## src/rtl/i2c_mon_pkg.sv

```systemverilog
// Shared types and widths for the passive I2C bus monitor.
package i2c_mon_pkg;

   localparam int I2C_BYTE_W = 8;
   localparam int BIT_CNT_W  = 4;

   typedef enum logic [1:0] {
      IDLE  = 2'd0,
      SHIFT = 2'd1,
      ACK   = 2'd2
   } mon_state_t;

endpackage

```

## src/rtl/i2c_cond_det.sv

```systemverilog
// Previous-sample registers for filtered SCL/SDA and START/STOP/SCL-rise decode.
// Shared with the bus-driver block, so it carries no monitor-specific state.
module i2c_cond_det (
   input  logic clk,
   input  logic rst,
   input  logic scl_in,
   input  logic sda_in,
   output logic scl_rise,
   output logic start,
   output logic stop,
   output logic bus_change
);

   logic scl_q;
   logic sda_q;

   // Lines idle high, so reset to 1 to avoid a false edge after reset.
   always_ff @(posedge clk) begin
      if (rst) begin
         scl_q <= 1'b1;
         sda_q <= 1'b1;
      end else begin
         scl_q <= scl_in;
         sda_q <= sda_in;
      end
   end

   assign scl_rise   = ~scl_q & scl_in;
   assign start      = scl_q & scl_in & sda_q & ~sda_in;
   assign stop       = scl_q & scl_in & ~sda_q & sda_in;
   assign bus_change = (scl_q ^ scl_in) | (sda_q ^ sda_in);

endmodule

```

## src/rtl/i2c_bus_monitor.sv

```systemverilog
// Passive I2C decoder: reports START/rSTART/STOP and each byte plus ACK as strobes.
// Optional bus-stall timeout is built when I2C_MON_TIMEOUT_EN is defined.
module i2c_bus_monitor
   import i2c_mon_pkg::*;
#(
   parameter int TIMEOUT_WIDTH = 20
) (
   input  logic                  clk,
   input  logic                  rst,
   input  logic                  scl_in,
   input  logic                  sda_in,
   output logic                  busy,
   output logic                  start_p,
   output logic                  rstart_p,
   output logic                  stop_p,
   output logic                  byte_valid,
   output logic [I2C_BYTE_W-1:0] byte_data,
   output logic                  byte_ack,
   output logic                  byte_is_addr,
   output logic                  frame_err,
   output logic                  timeout_p
);

   logic scl_rise;
   logic start;
   logic stop;
   logic bus_change;
   logic tmo_hit;

   mon_state_t            state, state_d;
   logic [BIT_CNT_W-1:0]  bit_cnt, bit_cnt_d;
   logic [I2C_BYTE_W-1:0] shift_q, shift_d;
   logic                  first_flag, first_d;
   logic                  busy_d, start_d, rstart_d, stop_d, valid_d, ferr_d;
   logic [I2C_BYTE_W-1:0] data_d;
   logic                  ack_d, addr_d;

   i2c_cond_det u_cond_det (
      .clk        (clk),
      .rst        (rst),
      .scl_in     (scl_in),
      .sda_in     (sda_in),
      .scl_rise   (scl_rise),
      .start      (start),
      .stop       (stop),
      .bus_change (bus_change)
   );

`ifdef I2C_MON_TIMEOUT_EN
   logic [TIMEOUT_WIDTH-1:0] tmo_cnt;

   assign tmo_hit = (state != IDLE) && !bus_change && (tmo_cnt == {TIMEOUT_WIDTH{1'b1}});

   // Any line activity or an idle bus restarts the stall count.
   always_ff @(posedge clk) begin
      if (rst || state == IDLE || bus_change || tmo_hit) begin
         tmo_cnt <= '0;
      end else if (busy) begin
         tmo_cnt <= tmo_cnt + 1'b1;
      end
   end
`else
   assign tmo_hit = 1'b0 & bus_change & (TIMEOUT_WIDTH > 0);
`endif

   // Next-state and next-output decode; outputs are registered below.
   always_comb begin
      state_d  = state;
      bit_cnt_d = bit_cnt;
      shift_d  = shift_q;
      first_d  = first_flag;
      busy_d   = busy;
      start_d  = 1'b0;
      rstart_d = 1'b0;
      stop_d   = 1'b0;
      valid_d  = 1'b0;
      ferr_d   = 1'b0;
      data_d   = byte_data;
      ack_d    = byte_ack;
      addr_d   = byte_is_addr;

      case (state)
         IDLE: begin
            if (start) begin
               start_d   = 1'b1;
               busy_d    = 1'b1;
               bit_cnt_d = '0;
               first_d   = 1'b1;
               state_d   = SHIFT;
            end
         end
         default: begin
            if (tmo_hit) begin
               busy_d    = 1'b0;
               bit_cnt_d = '0;
               state_d   = IDLE;
            end else if (start) begin
               rstart_d  = 1'b1;
               ferr_d    = (bit_cnt != '0) || (state == ACK);
               bit_cnt_d = '0;
               first_d   = 1'b1;
               state_d   = SHIFT;
            end else if (stop) begin
               stop_d    = 1'b1;
               ferr_d    = (bit_cnt != '0) || (state == ACK);
               busy_d    = 1'b0;
               bit_cnt_d = '0;
               state_d   = IDLE;
            end else if (scl_rise) begin
               if (state == SHIFT) begin
                  shift_d   = {shift_q[I2C_BYTE_W-2:0], sda_in};
                  bit_cnt_d = bit_cnt + 1'b1;
                  if (bit_cnt == BIT_CNT_W'(I2C_BYTE_W - 1)) begin
                     state_d = ACK;
                  end
               end else begin
                  valid_d   = 1'b1;
                  data_d    = shift_q;
                  ack_d     = ~sda_in;
                  addr_d    = first_flag;
                  first_d   = 1'b0;
                  bit_cnt_d = '0;
                  state_d   = SHIFT;
               end
            end
         end
      endcase
   end

   always_ff @(posedge clk) begin
      if (rst) begin
         state        <= IDLE;
         bit_cnt      <= '0;
         shift_q      <= '0;
         first_flag   <= 1'b0;
         busy         <= 1'b0;
         start_p      <= 1'b0;
         rstart_p     <= 1'b0;
         stop_p       <= 1'b0;
         byte_valid   <= 1'b0;
         frame_err    <= 1'b0;
         timeout_p    <= 1'b0;
         byte_data    <= '0;
         byte_ack     <= 1'b0;
         byte_is_addr <= 1'b0;
      end else begin
         state        <= state_d;
         bit_cnt      <= bit_cnt_d;
         shift_q      <= shift_d;
         first_flag   <= first_d;
         busy         <= busy_d;
         start_p      <= start_d;
         rstart_p     <= rstart_d;
         stop_p       <= stop_d;
         byte_valid   <= valid_d;
         frame_err    <= ferr_d;
         timeout_p    <= tmo_hit;
         byte_data    <= data_d;
         byte_ack     <= ack_d;
         byte_is_addr <= addr_d;
      end
   end

endmodule
```

## config.mk

```make
export PLATFORM = ihp-sg13g2
export DESIGN_NAME = i2c_bus_monitor
export DESIGN_NICKNAME = d
export VERILOG_FILES = /design/src/rtl/i2c_mon_pkg.sv /design/src/rtl/i2c_cond_det.sv /design/src/rtl/i2c_bus_monitor.sv
export SDC_FILE = /design/constraint.sdc
export NUM_CORES = 1
export LEC_CHECK = 0
export BUFFER_PORTS_ARGS = -buffer_cell sg13g2_buf_1
export CORE_MARGIN = 24
export CORE_UTILIZATION = 54
export CTS_BUF_LIST = sg13g2_buf_16
export CTS_CLUSTER_DIAMETER = 80
export CTS_CLUSTER_SIZE = 7
export DETAILED_ROUTE_END_ITERATION = 8
export PLACE_DENSITY = 0.78
export SETUP_SLACK_MARGIN = 0.4
export SLEW_MARGIN = 20
export SYNTH_ARGS = -nofsm -noshare
export SYNTH_HDL_FRONTEND = slang
export SYNTH_SLANG_ARGS = --single-unit
```

## constraint.sdc

```tcl
create_clock -name clk -period 2.8 [get_ports clk]
set_clock_uncertainty 0.05 [all_clocks]
set_input_delay 0.14 -clock clk [delete_from_list [all_inputs] [get_ports clk]]
set_output_delay 0.14 -clock clk [all_outputs]
set_load 0.1 [all_outputs]
```

## ihp-sg13g2_excerpts/config.mk

```make
# From ihp-sg13g2/config.mk (excerpt)
# The design's config.mk overrides what is set with ?=.
export DONT_USE_CELLS += \
sg13g2_lgcp_1 \
sg13g2_sighold \
sg13g2_slgcp_1 \
sg13g2_dfrbp_2
export MIN_ROUTING_LAYER    ?= Metal2
export MAX_ROUTING_LAYER    ?= Metal5
```

## ihp-sg13g2_excerpts/tech.lef

```lef
# From ihp-sg13g2/lef/sg13g2_tech.lef (excerpt)
LAYER Metal1
  TYPE ROUTING ;
  DIRECTION HORIZONTAL ;
  PITCH 0.42 ;
  WIDTH 0.16 ;
END Metal1
LAYER Metal2
  TYPE ROUTING ;
  DIRECTION VERTICAL ;
  PITCH 0.48 ;
  WIDTH 0.20 ;
END Metal2
LAYER Metal3
  TYPE ROUTING ;
  DIRECTION HORIZONTAL ;
  PITCH 0.42 ;
  WIDTH 0.20 ;
END Metal3
LAYER Metal4
  TYPE ROUTING ;
  DIRECTION VERTICAL ;
  PITCH 0.48 ;
  WIDTH 0.20 ;
END Metal4
LAYER Metal5
  TYPE ROUTING ;
  DIRECTION HORIZONTAL ;
  PITCH 0.42 ;
  WIDTH 0.20 ;
END Metal5
# From ihp-sg13g2/lef/sg13g2_stdcell.lef (excerpt)
SITE CoreSite
  CLASS CORE ;
  SIZE 0.48 BY 3.78 ;
END CoreSite
```

## ihp-sg13g2_excerpts/setRC.tcl

```tcl
# From ihp-sg13g2/setRC.tcl (excerpt)
# Resistance in kohm and capacitance in pF, per um of wire. Final timing uses extracted values instead.
set_layer_rc -layer Metal2 -resistance 2.53519E-03 -capacitance 1.69121E-04
set_layer_rc -layer Metal3 -resistance 1.54329E-03 -capacitance 1.82832E-04
set_layer_rc -layer Metal4 -resistance 6.31424E-04 -capacitance 1.66454E-04
set_layer_rc -layer Metal5 -resistance 6.84051E-04 -capacitance 8.57431E-05
set_wire_rc -signal -resistance 2.07259E-03 -capacitance 1.73072E-04
set_wire_rc -clock -resistance 2.48603E-03 -capacitance 1.44812E-04
```

## ihp-sg13g2_excerpts/cells.lib

```liberty
/* An excerpt, not the whole library; the values are those that the flow read. Cells: for some kinds
   of gate, the type with the most instances after synthesis (run 1). It also covers part of the
   worst setup path after layout (run 1). Some of that path's arcs have their delay table, with only
   the index points near the path's slews and loads. Where several tables fit an arc's edges, the
   slowest sets its delay; tables that set no delay on this path are left out. Everything else is
   left out. */
/* ihp-sg13g2/lib/sg13g2_stdcell_typ_1p20V_25C.lib */
library (sg13g2_stdcell_typ_1p20V_25C) {
  delay_model : table_lookup;
  capacitive_load_unit (1,pf);
  leakage_power_unit : "1pW";
  time_unit : "1ns";
  voltage_unit : "1V";
  input_threshold_pct_fall : 50;
  input_threshold_pct_rise : 50;
  nom_temperature : 25;
  nom_voltage : 1.2;
  output_threshold_pct_fall : 50;
  output_threshold_pct_rise : 50;
  slew_lower_threshold_pct_fall : 20;
  slew_lower_threshold_pct_rise : 20;
  slew_upper_threshold_pct_fall : 80;
  slew_upper_threshold_pct_rise : 80;
  operating_conditions (sg13g2_stdcell_typ_1p20V_25C) {
    process : 1;
    temperature : 25;
    voltage : 1.2;
  }
  lu_table_template (TIMING_DELAY_7x7ds1) {
    variable_1 : input_net_transition;
    variable_2 : total_output_net_capacitance;
  }
  cell (sg13g2_a21oi_1) {
    area : 9.072;
    cell_leakage_power : 114.477;
    pin (Y) {
      direction : "output";
      function : "!((A1*A2)+B1)";
    }
    pin (A1) {
      direction : "input";
      capacitance : 0.00301392;
    }
    pin (A2) {
      direction : "input";
      capacitance : 0.00304949;
    }
    pin (B1) {
      direction : "input";
      capacitance : 0.00287829;
    }
  }
  cell (sg13g2_a22oi_1) {
    area : 10.8486;
    pin (Y) {
      direction : "output";
      function : "!((A1*A2)+(B1*B2))";
      timing () {
        related_pin : "A1";
        timing_sense : negative_unate;
        timing_type : combinational;
        when : "(A2 * B1)";
        cell_rise (TIMING_DELAY_7x7ds1) {
          index_1 ("0.0966, 0.174");
          index_2 ("0.001, 0.0234");
          values ( \
            "0.082028, 0.218856", \
            "0.0986505, 0.246579" \
          );
        }
      }
    }
    pin (A1) {
      direction : "input";
      capacitance : 0.00310361;
    }
    pin (A2) {
      direction : "input";
      capacitance : 0.00309569;
    }
    pin (B1) {
      direction : "input";
      capacitance : 0.00303787;
    }
    pin (B2) {
      direction : "input";
      capacitance : 0.00301539;
    }
  }
  cell (sg13g2_and2_2) {
    area : 10.8864;
    pin (X) {
      direction : "output";
      function : "(A*B)";
      timing () {
        related_pin : "A";
        timing_sense : positive_unate;
        timing_type : combinational;
        cell_rise (TIMING_DELAY_7x7ds1) {
          index_1 ("0.0186, 0.0966, 0.174, 0.3294");
          index_2 ("0.001, 0.0468");
          values ( \
            "0.0820807, 0.159907", \
            "0.118442, 0.19711", \
            "0.144467, 0.225039", \
            "0.182449, 0.26686" \
          );
        }
      }
    }
    pin (A) {
      direction : "input";
      capacitance : 0.00253864;
    }
    pin (B) {
      direction : "input";
      capacitance : 0.00255322;
    }
  }
  cell (sg13g2_buf_1) {
    area : 7.2576;
    pin (X) {
      direction : "output";
      function : "A";
      timing () {
        related_pin : "A";
        timing_sense : positive_unate;
        timing_type : combinational;
        cell_fall (TIMING_DELAY_7x7ds1) {
          index_1 ("0.0966, 0.174");
          index_2 ("0.0234, 0.039");
          values ( \
            "0.142136, 0.177085", \
            "0.163464, 0.198522" \
          );
        }
      }
    }
    pin (A) {
      direction : "input";
      capacitance : 0.00226339;
    }
  }
  cell (sg13g2_dfrbpq_1) {
    area : 48.9888;
    cell_leakage_power : 510.516;
    pin (Q) {
      direction : "output";
      function : "IQ";
      timing () {
        related_pin : "CLK";
        timing_sense : non_unate;
        timing_type : rising_edge;
        cell_rise (TIMING_DELAY_7x7ds1) {
          index_1 ("0.0186, 0.0966, 0.174");
          index_2 ("0.001, 0.0234, 0.039, 0.0648");
          values ( \
            "0.156312, 0.221556, 0.264872, 0.336742", \
            "0.193883, 0.259702, 0.303134, 0.374646", \
            "0.219552, 0.28525, 0.328671, 0.400172" \
          );
        }
      }
    }
    pin (CLK) {
      direction : "input";
      capacitance : 0.00276968;
    }
    pin (D) {
      direction : "input";
      capacitance : 0.00141962;
    }
    pin (RESET_B) {
      direction : "input";
      capacitance : 0.00508666;
    }
    ff (IQ,IQN) {
      clear : "RESET_B'";
      clocked_on : "CLK";
      next_state : "D";
    }
  }
  cell (sg13g2_mux2_1) {
    area : 18.144;
    pin (X) {
      direction : "output";
      function : "(!S*A0)+(S*A1)";
      timing () {
        related_pin : "S";
        timing_sense : negative_unate;
        timing_type : combinational;
        when : "(A0 * !A1)";
        cell_fall (TIMING_DELAY_7x7ds1) {
          index_1 ("0.0186, 0.0966, 0.174, 0.3294");
          index_2 ("0.001, 0.0234");
          values ( \
            "0.138607, 0.204684", \
            "0.171992, 0.237997", \
            "0.193266, 0.259153", \
            "0.223782, 0.289763" \
          );
        }
      }
    }
    pin (A0) {
      direction : "input";
      capacitance : 0.00278055;
    }
    pin (A1) {
      direction : "input";
      capacitance : 0.00288461;
    }
    pin (S) {
      direction : "input";
      capacitance : 0.00505031;
    }
  }
  cell (sg13g2_nand2_1) {
    area : 7.2576;
    cell_leakage_power : 81.2456;
    pin (Y) {
      direction : "output";
      function : "!(A*B)";
    }
    pin (A) {
      direction : "input";
      capacitance : 0.00288593;
    }
    pin (B) {
      direction : "input";
      capacitance : 0.00297812;
    }
  }
  cell (sg13g2_nand3_1) {
    area : 9.072;
    pin (Y) {
      direction : "output";
      function : "!(A*B*C)";
      timing () {
        related_pin : "C";
        timing_sense : negative_unate;
        timing_type : combinational;
        cell_fall (TIMING_DELAY_7x7ds1) {
          index_1 ("0.0186, 0.0966, 0.174");
          index_2 ("0.001, 0.0234, 0.039");
          values ( \
            "0.0571511, 0.192513, 0.285443", \
            "0.0828929, 0.223763, 0.317191", \
            "0.099889, 0.250183, 0.344842" \
          );
        }
      }
    }
    pin (A) {
      direction : "input";
      capacitance : 0.00287977;
    }
    pin (B) {
      direction : "input";
      capacitance : 0.00300949;
    }
    pin (C) {
      direction : "input";
      capacitance : 0.00297917;
    }
  }
}
```

After elaboration in Yosys (flattened, before gate mapping)
Cells that the tools add are included.
{ "word_totals": {"reg_bits": 33, "in_bits": 4, "out_inout_bits": 17, "elab_cells": 81} }
{ "op_classes": {"addsub": 1, "n_eq_ne": 8, "n_mux": 27, "bitwise_logic": 14, "n_reduce_logical": 16} }
{ "ops": {"columns": ["operator", "count"], "rows": [
  ["$mux 4", 6],
  ["$mux 1", 14],
  ["$mux 2", 7],
  ["$reduce_and 5->1", 2],
  ["$not 1->1", 8],
  ["$and 1x1->1", 6],
  ["$ne 2x2->1 const B", 3],
  ["$reduce_and 3->1", 2],
  ["$reduce_or 5->1", 1],
  ["$add 4x1->4 const B", 1],
  ["$eq 4x3->1 const B", 1],
  ["$ne 4x3->1 const B", 1],
  ["$reduce_and 4->1", 1],
  ["$reduce_bool 2->1", 2],
  ["$reduce_bool 4->1", 1],
  ["$reduce_or 2->1", 2],
  ["$reduce_bool 3->1", 1],
  ["$reduce_or 3->1", 1],
  ["$eq 2x1->1 const B", 1],
  ["$eq 2x2->1 const B", 1],
  ["$logic_not 2->1", 1],
  ["$ne 2x1->1 const B", 1],
  ["$reduce_and 2->1", 1],
  ["$logic_or 1x1->1", 1]
]} }

Depth between registers and ports, before layout
Gate-level depths: netlist (run 1).
{ "logic_depth": {"ltp_word": 7, "depth_mapped": 5, "mapped_depth_nobuf": 4} }

By module
Synthesis (run 1) repeated with hierarchy kept, for this count alone.
{ "hier_totals": {"hier_cells": 160, "hier_area_um2": 2717.9} }
{ "modules_own_cells": {"columns": ["module", "n_inst", "cells_per_inst", "area_each_um2", "seq_area_each_um2"], "rows": [
  ["i2c_bus_monitor", 1, 147, 2522.0, 1518.7],
  ["i2c_cond_det", 1, 13, 196.0, 98.0]
]} }

Worst setup path before layout (run 1)
No wires, ideal clock.
{ "synth_path": {"path_kind": "reg2reg", "startpoint": "reg u_cond_det.scl_q", "endpoint": "reg state[0]", "t_arrival_ns": 0.757, "required_time_ns": 2.628, "setup_slack_ns": 1.871, "stages_incl_launch_ff": 6, "path_buffers": 1, "synth_period_minus_slack_ns": 0.929, "path_cell_list": "dfrbpq_1 -> and2_2 -> nand3_1 -> buf_4 -> a22oi_1 -> mux2_1"} }
{ "synth_via": {"elab_chain_cells": 6} }
{ "synth_rtl": {"columns": ["item", "line_no", "rtl"], "rows": [
  ["from (decl)", "i2c_cond_det.sv:14", "logic scl_q;"],
  ["from (signal assigned)", "i2c_cond_det.sv:23", "scl_q <= scl_in;"],
  ["$and 1x1->1", "i2c_cond_det.sv:29, i2c_cond_det.sv:30", null],
  ["$and 1x1->1 (2 in a row)", "i2c_cond_det.sv:30", "assign stop = scl_q & scl_in & ~sda_q & sda_in;"],
  ["$mux 2", "i2c_bus_monitor.sv:103", "end else if (stop) begin"],
  ["$mux 2", "i2c_bus_monitor.sv:97", "end else if (start) begin"],
  ["$mux 2", "i2c_bus_monitor.sv:82", "case (state)"],
  ["to (signal assigned)", "i2c_bus_monitor.sv:147", "state <= state_d;"],
  ["to (decl)", "i2c_bus_monitor.sv:30", "mon_state_t state, state_d;"]
]} }
Several ways; a longest one is shown, not always the timed one.
A chain may end at the register's enable or synchronous reset.

Worst setup path in the final report (run 1)
Ends and elaborated chain as after synthesis.

The excerpt's cells in the synthesized netlist (run 1)
{ "synth_cells_by_type": {"columns": ["lib_cell", "count", "total_area_um2"], "rows": [
  ["nand2_1", 42, 304.8],
  ["dfrbpq_1", 33, 1616.6],
  ["a21oi_1", 22, 199.6],
  ["nand3_1", 7, 63.5],
  ["buf_1", 5, 36.3],
  ["a22oi_1", 3, 32.5],
  ["mux2_1", 1, 18.1],
  ["and2_2", 1, 10.9],
  ["other types (22)", 52, 513.5],
  ["total", 166, 2795.9]
]} }

Worst setup path after layout (run 1), arc by arc
With extracted wires. A load is pins plus wire; the timer also models wire resistance, so a delay can differ from the table's value at that load.
{ "layout_launch": {"path_kind": "reg2reg", "launch_clock_arrival_ns": 0.1559} }
{ "layout_arcs": {"columns": ["lib_cell", "pins", "edge_in_out", "input_wire_delay_ns", "input_slew_ns", "load_pF", "cell_delay_ns", "t_out_ns"], "rows": [
  ["dfrbpq_1", "CLK->Q", "rise->rise", 0.0000, 0.0204, 0.0252, 0.2273, 0.3832],
  ["and2_2", "A->X", "rise->rise", 0.0001, 0.1081, 0.0137, 0.1442, 0.5274],
  ["nand3_1", "C->Y", "rise->fall", 0.0000, 0.0469, 0.0177, 0.1690, 0.6964],
  ["buf_1", "A->X", "fall->fall", 0.0001, 0.1726, 0.0318, 0.1817, 0.8782],
  ["a22oi_1", "A1->Y", "fall->rise", 0.0004, 0.1052, 0.0066, 0.1186, 0.9972],
  ["mux2_1", "S->X", "rise->fall", 0.0001, 0.1098, 0.0019, 0.1782, 1.1755]
]} }
{ "layout_path_end": {"t_arrival_ns": 1.1755, "required_time_ns": 2.7898, "setup_slack_ns": 1.6143} }

==> flow_metrics.tcl, run 1 <==
set metrics [dict create \
    drc_errors 0 \
    total_power_mw 1.34 \
    synth.most_common_cell "nand2_1" \
    die_x_um 120 \
    p_sw_share_pct 15.5 \
    fin_cells 234 \
    drive_above_1_share_pct 6.41 \
    fin_ws_ns 1.61 \
    gp_congestion 0.493 \
    drv_fanout 0 \
    cts_root_buf "buf_16" \
    yosys-top-cells-area "dfrbpq_1 58%, nand2_1 11%, a21oi_1 7.1%, nand3_1 2.3%, o21ai_1 1.6%" \
    dpl.hpwl_mm 3.43 \
    synth-seq-cells 33 \
    insertion_delay_ns 0.16 \
    hold_buffers 0 \
    rows 18 \
    finalCritPeriodShare_pct 42.3 \
    cts_inserted_buffers 9 \
    dp_worst_setup_slack_ns 1.56 \
    worst-setup-path-type "flip-flop to flip-flop" \
    path_max_fanout 7 \
    globalRouteOverflowTotal 0 \
    via_per_inst 5.53 \
    cts_setup_buffers 0 \
    hold_depth 2 \
    ir_drop_mv 3.33 \
    yosys.area.top_type_share_pct 57.8 \
    io_pins 21 \
    tap_cells 0 \
    synth_common_cells "42 x nand2_1, 33 x dfrbpq_1, 22 x a21oi_1" \
    required_ns 2.79 \
    metal3_usage_pct 7.34 \
    cp-start-kind "flip-flop" \
    clk_pin_slew_worst_paths_ns 0.02 \
    cts_resized 0 \
    cts_tree "done" \
    p_per_area_nw_per_um2 371 \
    n_antenna_cell 0 \
    clock-sinks 33 \
    nets 233 \
    status "finished clean" \
    port_buffers 19 \
    min_period_ns 1.19 \
    rr_worst_depth 5 \
    setup_tns_ns 0 \
    slew_headroom_pct 82.9 \
    synthesis.area_um2 2800 \
    maxSlewViolCount 0 \
    clk_path_buf_depth 2 \
    yosys.area.top_type "dfrbpq_1" \
    grt_antenna_before_repair 0 \
    hold_class "input pin to flip-flop" \
    core-area_um2 4870 \
    grt_pass1_wl_mm 7.72 \
    p_int_mw 1.13 \
    fillCellCount 202 \
    routed_wl_mm 4.70 \
    ys_types 30 \
    groute.usage.overall_pct 4.99 \
    initial_core_util_pct 57.5 \
    switchingPower_mw 0.207 \
    drv_cap 0 \
    drt_iter0_drc 72 \
    dr.pass1.iters 4 \
    cts_htree_levels 3 \
    grt_util_metal2_pct 13.3 \
    synth-main-ff-cell "dfrbpq_1" \
    pwr-share-comb_pct 3.4 \
    vias 1295 \
    die_area_um2 14400 \
    syn2layout_area_growth_pct 28.9 \
    synth-seq-area-share_pct 57.8 \
    dp.cells 218 \
    grt_max_degree 9 \
    grtUsagemetal4_pct 0 \
    syn_avg_cell_area_um2 16.8 \
    synthCells 166 \
    die_h_um 120 \
    ant_nets 0 \
    finalSetupViolations 0 \
    yosysWarnings 1 \
    critical_path_arrival_ns 1.18 \
    busiest_layer "Metal2" \
    clock_power_share_pct 48.1 \
    grt_setup_unrepaired "no" \
    p_leak_nw 105 \
    hold_violations 0 \
    endpoint_kind "flip-flop" \
    p_seq_share_pct 48.5 \
    wl_per_cell_um 20.1 \
    max_freq_mhz 843 \
    grt_pass1_vias 1280 \
    tightest_slew_ns 0.428 \
]
area by class of cell:
| cell class | count | area, µm² | area share, % |
|---|---|---|---|
| sequential | 33 | 1620 | 44.9 |
| clock inverter | 7 | 38.1 | 1.06 |
| timing repair buffer | 28 | 203 | 5.64 |
| clock buffer | 9 | 408 | 11.3 |
| inverter | 7 | 38.1 | 1.06 |
| tie | 34 | 247 | 6.85 |
| multi-input combinational | 116 | 1050 | 29.2 |
registers in the layout, summed over array words and instances, names as in the netlist:
signal            cells
u_cond_det.sda_q      1
byte_data             8
byte_ack              1
start_p               1
bit_cnt               4
rstart_p              1
byte_is_addr          1
shift_q               8
byte_valid            1
frame_err             1
busy                  1
state                 2
stop_p                1
u_cond_det.scl_q      1
first_flag            1
layer usage:
layer / wire length, µm / share of wire [%] / vias up
Metal5: 0 / 0 / -
Metal3: 1990 / 42 / 28
Metal4: 101 / 2.1 / 0
Metal2: 2600 / 55 / 583
Metal1: - / - / 684
cells in the final DEF, fill, tap and decap left out, drive strengths merged, types with 4 or more instances in the layout:
master / netlist / routed
nand2: 42 / 42
nor2: 6 / 6
tiehi: 1 / 33
nor4: 4 / 4
nand2b: 5 / 5
dfrbpq: 33 / 33
nand3: 7 / 7
a21oi: 23 / 23
buf: 8 / 37
o21ai: 5 / 5
inv: 7 / 14
critical path: stages, from the launching register on:
cell and delay [ns]:
dfrbpq_1 0.23, and2_2 0.14, nand3_1 0.17, buf_1 0.18, a22oi_1 0.12, mux2_1 0.18
power groups by stage:
stage	registers, mW	logic (mW)	clock network (mW)
final	0.649	0.0454	0.642
after global routing	0.649	0.0503	0.671
after CTS	0.648	0.0441	0.650
after detailed placement	0.653	0.0438	0
after global placement	0.653	0.0431	0
after floorplan	0.659	0.0285	0
logic make-up after synthesis:
kind of cell	synth area share, %
AO/OA/AOI/OAI	12.4
XOR/XNOR	0.519
buffers and inverters	4.02
flip-flops	57.8
multiplexers	0.649
other	0.519
AND/OR/NAND/NOR	24.1
worst paths after layout:
kind / start / end / slack [ns]
worst max-delay path: u_cond_det.scl_q / state[0] / 1.61
worst min-delay path: rst / busy / 0.16
worst max register to register: u_cond_det.scl_q / state[0] / 1.61
worst min register to register: byte_data[6] / byte_data[6] / 0.24
stage by stage:
step / instance area, µm² / hold WS, ns / util [%]
3_3_place_gp: 3160 / 0.234 / 64.9
2_1_floorplan: 3030 / 0.177 / -
5_1_grt: 3600 / 0.170 / 74.0
4_1_cts: 3600 / 0.158 / 74.0
6_report: 3600 / 0.163 / 74.0
3_5_place_dp: 3160 / 0.239 / 64.9
No activity file was read; power rests on OpenSTA's default activity.
==> run 2: changes to the inputs <==
--- a/config.mk
+++ b/config.mk
@@ -7,12 +7,12 @@
 export LEC_CHECK = 0
 export BUFFER_PORTS_ARGS = -buffer_cell sg13g2_buf_1
 export CORE_MARGIN = 24
-export CORE_UTILIZATION = 54
+export CORE_UTILIZATION = 51
 export CTS_BUF_LIST = sg13g2_buf_16
 export CTS_CLUSTER_DIAMETER = 80
 export CTS_CLUSTER_SIZE = 7
 export DETAILED_ROUTE_END_ITERATION = 8
-export PLACE_DENSITY = 0.78
+export PLACE_DENSITY = 0.77
 export SETUP_SLACK_MARGIN = 0.4
 export SLEW_MARGIN = 20
 export SYNTH_ARGS = -nofsm -noshare
==> constraint.sdc (replaced) <==
create_clock -name clk -period 1 [get_ports clk]
set_clock_uncertainty 0.05 [all_clocks]
set_input_delay 0.05 -clock clk [delete_from_list [all_inputs] [get_ports clk]]
set_output_delay 0.05 -clock clk [all_outputs]
set_load 0.1 [all_outputs]
==> flow_metrics.tcl, run 2 (synthesis results as in run 1) <==
set metrics [dict create \
    rows 18 \
    p_int_mw 3.22 \
    violations "negative setup slack" \
    hold_depth 3 \
    core-area_um2 5030 \
    critical_path_arrival_ns 1.14 \
    drive_above_1_share_pct 46.5 \
    dr_wl_metal4_mm 1.42 \
    rr_worst_depth 6 \
    p_per_area_nw_per_um2 838 \
    drt_iter0_drc 261 \
    mostFrequentLayoutCell "buf_1" \
    dr.max_layer_used "Metal5" \
    utilization_pct 94.0 \
    grt_max_degree 9 \
    critPathTopFamily "compound AO/OA/AOI/OAI gates" \
    path_buf_inv 2 \
    slew_headroom_pct 90.4 \
    total_power_mw 3.96 \
    fillCellCount 85 \
    initial_core_util_pct 55.6 \
    p_leak_nw 82.1 \
    globalRouteOverflowTotal 0 \
    hold_violations 0 \
    port_buffers 19 \
    switchingPower_mw 0.742 \
    nets 272 \
    grt_pass1_wl_mm 12.5 \
    min_from "rst" \
    finalCritPeriodShare_pct 115 \
    fin_area_um2 4730 \
    cts_tree "done" \
    max_freq_mhz 871 \
    finalSetupViolations 20 \
    routed_wl_mm 10.5 \
    crit_slowest_cell "dfrbpq_2" \
    cp_num_cells 6 \
    required_ns 0.99 \
    min_period_ns 1.15 \
    endpoint_kind "flip-flop" \
    drc_errors 0 \
    slowest_delay_ns 0.21 \
    holdWs_ns 0.134 \
    insertion_delay_ns 0.16 \
    drv_fanout 0 \
    groute.usage.overall_pct 7.99 \
    clk_path_buf_depth 2 \
    wl_metal2_mm 4.79 \
    reg_top3 "byte_data x8, shift_q x8, bit_cnt x4" \
    fin_ws_ns -0.149 \
    grt_setup_unrepaired "yes" \
    n_antenna_cell 0 \
    clock_power_share_pct 47.8 \
    wl_per_cell_um 38.5 \
    postPlaceCellArea_um2 3330 \
    p_sw_share_pct 18.7 \
    grt_pass1_vias 1656 \
    fin_cells 273 \
    dpl.hpwl_mm 3.53 \
    clk_pin_slew_worst_paths_ns 0.02 \
    clock-sinks 33 \
    grt_antenna_before_repair 0 \
    gp_congestion 0.464 \
    drv_cap 0 \
    hold_class "input pin to flip-flop" \
    status "finished with violations" \
    cts_htree_levels 3 \
    path_max_fanout 4 \
    vias 1848 \
    cp-start-kind "flip-flop" \
    die_x_um 122 \
    die_h_um 122 \
    p_seq_share_pct 46.1 \
    tap_cells 0 \
    via_per_inst 6.77 \
    dp.cells 225 \
    dp_worst_setup_slack_ns 0.00182 \
    ir_drop_mv 14.1 \
    cp_common_cell "buf_1" \
    die_area_um2 14900 \
    cts_inserted_buffers 9 \
    crit_chain "buf_1 -> buf_1 -> nand2_2 -> o21ai_1 -> a221oi_1 -> mux2_1" \
    dr.pass1.iters 4 \
    io_pins 21 \
    ant_nets 0 \
    critPathLaunch "u_cond_det.scl_q" \
    syn2layout_area_growth_pct 69.2 \
    metal3_wirelength_mm 4.28 \
    tightest_slew_ns 0.241 \
    final_cell_mix "34 x buf_1, 33 x nand2_2, 33 x tiehi, 22 x buf_8, 19 x a21oi_2" \
    pwr-share-comb_pct 6.1 \
    reg2reg_from "u_cond_det.scl_q" \
    setup_tns_ns -0.557 \
    cts_root_buf "buf_16" \
    worst-setup-path-type "flip-flop to flip-flop" \
    maxSlewViolCount 0 \
]
run 2: worst reg2reg max path, stage by stage, from the launching register on:
cell	delay (ns)
dfrbpq_2	0.21
buf_1	0.11
buf_1	0.09
nand2_2	0.08
o21ai_1	0.19
a221oi_1	0.15
mux2_1	0.16
run 2: layout make-up:
type | instances | area, µm² | area share, %
Inverter | 7 | 39.9 | 0.844
Timing Repair Buffer | 67 | 1020 | 21.5
Tie cell | 34 | 247 | 5.22
Clock inverter | 7 | 38.1 | 0.806
Multi-Input combinational cell | 116 | 1330 | 28.2
Clock buffer | 9 | 408 | 8.63
Sequential cell | 33 | 1650 | 34.8
run 2: worst paths after layout:
kind	end	slack, ns
max	state[0]	-0.15
min	busy	0.13
max reg2reg	state[0]	-0.15
min reg2reg	byte_data[2]	0.27
run 2: power by group through the flow:
stage               registers [mW]  clock network (mW)  logic, mW
finish                        1.83                1.89      0.240
global route                  1.83                1.94      0.251
CTS                           1.82                1.80      0.171
detailed placement            1.83                   0      0.135
global placement              1.83                   0      0.133
floorplan                     1.85                   0     0.0800
run 2: what timing repair did:
item | in CTS | in global routing
setup buffers | 19 | 13
resized for setup | 77 | 37
endpoints found under the setup margin | 47 | 35
pin swaps | 25 | 25
hold buffers | 0 | 0
cloned | 0 | 0
run 2: routing by layer:
| metal | up-vias | global-route usage, % |
|---|---|---|
| Metal1 | 761 | - |
| Metal3 | 174 | 11.1 |
| Metal2 | 911 | 21.5 |
| Metal5 | - | 0 |
| Metal4 | 2 | 0.676 |
==> run 3: changes to the inputs <==
--- a/config.mk
+++ b/config.mk
@@ -17,4 +17,5 @@
 export SLEW_MARGIN = 20
 export SYNTH_ARGS = -nofsm -noshare
 export SYNTH_HDL_FRONTEND = slang
+export SYNTH_HIERARCHICAL = 1
 export SYNTH_SLANG_ARGS = --single-unit
==> flow_metrics.tcl, run 3 <==
set metrics [dict create \
    rows 18 \
    synthesis.area_um2 2690 \
    clock_power_share_pct 48.1 \
    p_seq_share_pct 45.9 \
    setup_tns_ns -5.76 \
    cts_tree "done" \
    critical_path_arrival_ns 1.24 \
    cp-start-kind "flip-flop" \
    postPlaceCellArea_um2 3240 \
    yosysWarnings 4 \
    grt_antenna_before_repair 0 \
    holdWs_ns 0.0819 \
    hold_buffers 0 \
    vias 1694 \
    drt_iter0_drc 233 \
    metal3_wirelength_mm 3.48 \
    drv_cap 0 \
    clk_pin_slew_worst_paths_ns 0.02 \
    p_int_mw 3.22 \
    utilization_pct 91.9 \
    busiest_layer "Metal2" \
    clk_path_buf_depth 2 \
    core-area_um2 4930 \
    path_max_fanout 6 \
    grt_setup_unrepaired "yes" \
    initial_core_util_pct 54.6 \
    drive_above_1_share_pct 45.0 \
    min_period_ns 1.28 \
    drv_fanout 0 \
    finalCritPeriodShare_pct 128 \
    metal3_usage_pct 8.60 \
    via_per_inst 6.52 \
    grt_pass1_vias 1436 \
    wl_metal2_mm 4.33 \
    globalRouteOverflowTotal 0 \
    max_freq_mhz 780 \
    dpl.hpwl_mm 3.43 \
    fin_cells 260 \
    clock-sinks 33 \
    dp.cells 220 \
    grt_util_metal2_pct 19.8 \
    fin_area_um2 4530 \
    dp_worst_setup_slack_ns -0.0607 \
    nets 259 \
    die_x_um 121 \
    wl_per_cell_um 37.1 \
    switchingPower_mw 0.748 \
    pwr-share-comb_pct 6.0 \
    maxSlewViolCount 0 \
    die_h_um 121 \
    dr.pass1.iters 4 \
    worst-setup-path-type "flip-flop to flip-flop" \
    reg_top3 "byte_data x8, shift_q x8, bit_cnt x4" \
    port_buffers 19 \
    syn2layout_area_growth_pct 68.3 \
    mostFrequentLayoutCell "tiehi" \
    p_leak_nw 85.4 \
    tightest_slew_ns 0.281 \
    r2r_slack_ns -0.28 \
    ant_nets 0 \
    groute.usage.overall_pct 6.86 \
    ir_drop_mv 5.25 \
    hold_violations 0 \
    cts_root_buf "buf_16" \
    status "finished with violations" \
    final_cell_mix "33 x tiehi, 27 x buf_1, 26 x nand2_2, 21 x dfrbpq_1, 21 x buf_8" \
    cts_inserted_buffers 9 \
    routed_wl_mm 9.65 \
    violations "negative setup slack" \
    total_power_mw 3.97 \
    fin_ws_ns -0.281 \
    finalSetupViolations 29 \
    grtUsagemetal4_pct 0.555 \
    synthCells 158 \
    insertion_delay_ns 0.16 \
    io_pins 21 \
    syn_avg_cell_area_um2 17.1 \
    required_ns 0.96 \
    drc_errors 0 \
    tap_cells 0 \
    hold_class "input pin to flip-flop" \
    p_per_area_nw_per_um2 876 \
    die_area_um2 14600 \
    gp_congestion 0.450 \
    endpoint_kind "flip-flop" \
    grt_pass1_wl_mm 10.6 \
    n_antenna_cell 0 \
    grt_max_degree 9 \
    dr_wl_metal4_mm 1.78 \
    cts_htree_levels 3 \
    p_sw_share_pct 18.8 \
    slew_headroom_pct 88.8 \
]
run 3: path summary, 6_finish.rpt:
path,from,cells after the start,end
hold / removal,scl_in,2,u_cond_det/scl_q
setup reg to reg,u_cond_det/sda_q,8,byte_data[5]
setup / recovery,u_cond_det/sda_q,8,byte_data[5]
hold reg to reg,shift_q[4],2,shift_q[5]
run 3: timing repair:
item / CTS / global route
setup buffers: 12 / 12
endpoints found under the hold margin: 0 / 0
endpoints found under the setup margin: 47 / 44
gates resized for setup: 74 / 34
pin swaps: 18 / 15
run 3: worst max-delay path: stages (launching register included):
cell and delay, ns:
dfrbpq_1 0.20, nand2b_1 0.12, nor2_2 0.16, buf_2 0.13
nor2b_2 0.06, a21oi_2 0.15, buf_8 0.14, nand2_2 0.07
o21ai_1 0.07
run 3: power by group through the flow:
stage,clock network (mW),logic (mW),registers [mW]
finish,1.91,0.237,1.82
global route,1.96,0.249,1.83
CTS,1.82,0.161,1.82
detailed placement,0,0.131,1.83
global placement,0,0.128,1.83
floorplan,0,0.0830,1.85
run 3: cell type report:
cell class                 count  area (µm²)
clock buffer                   9         408
inverter                      14        90.7
sequential                    33        1640
multi-input combinational    101        1140
tie                           34         247
fill                          94         397
timing repair buffer          62         969
clock inverter                 7        38.1
run 3: metal layers:
layer	up-vias	share of wire [%]
Metal1	706	-
Metal2	812	45
Metal3	168	36
Metal4	8	18
Metal5	-	0.65
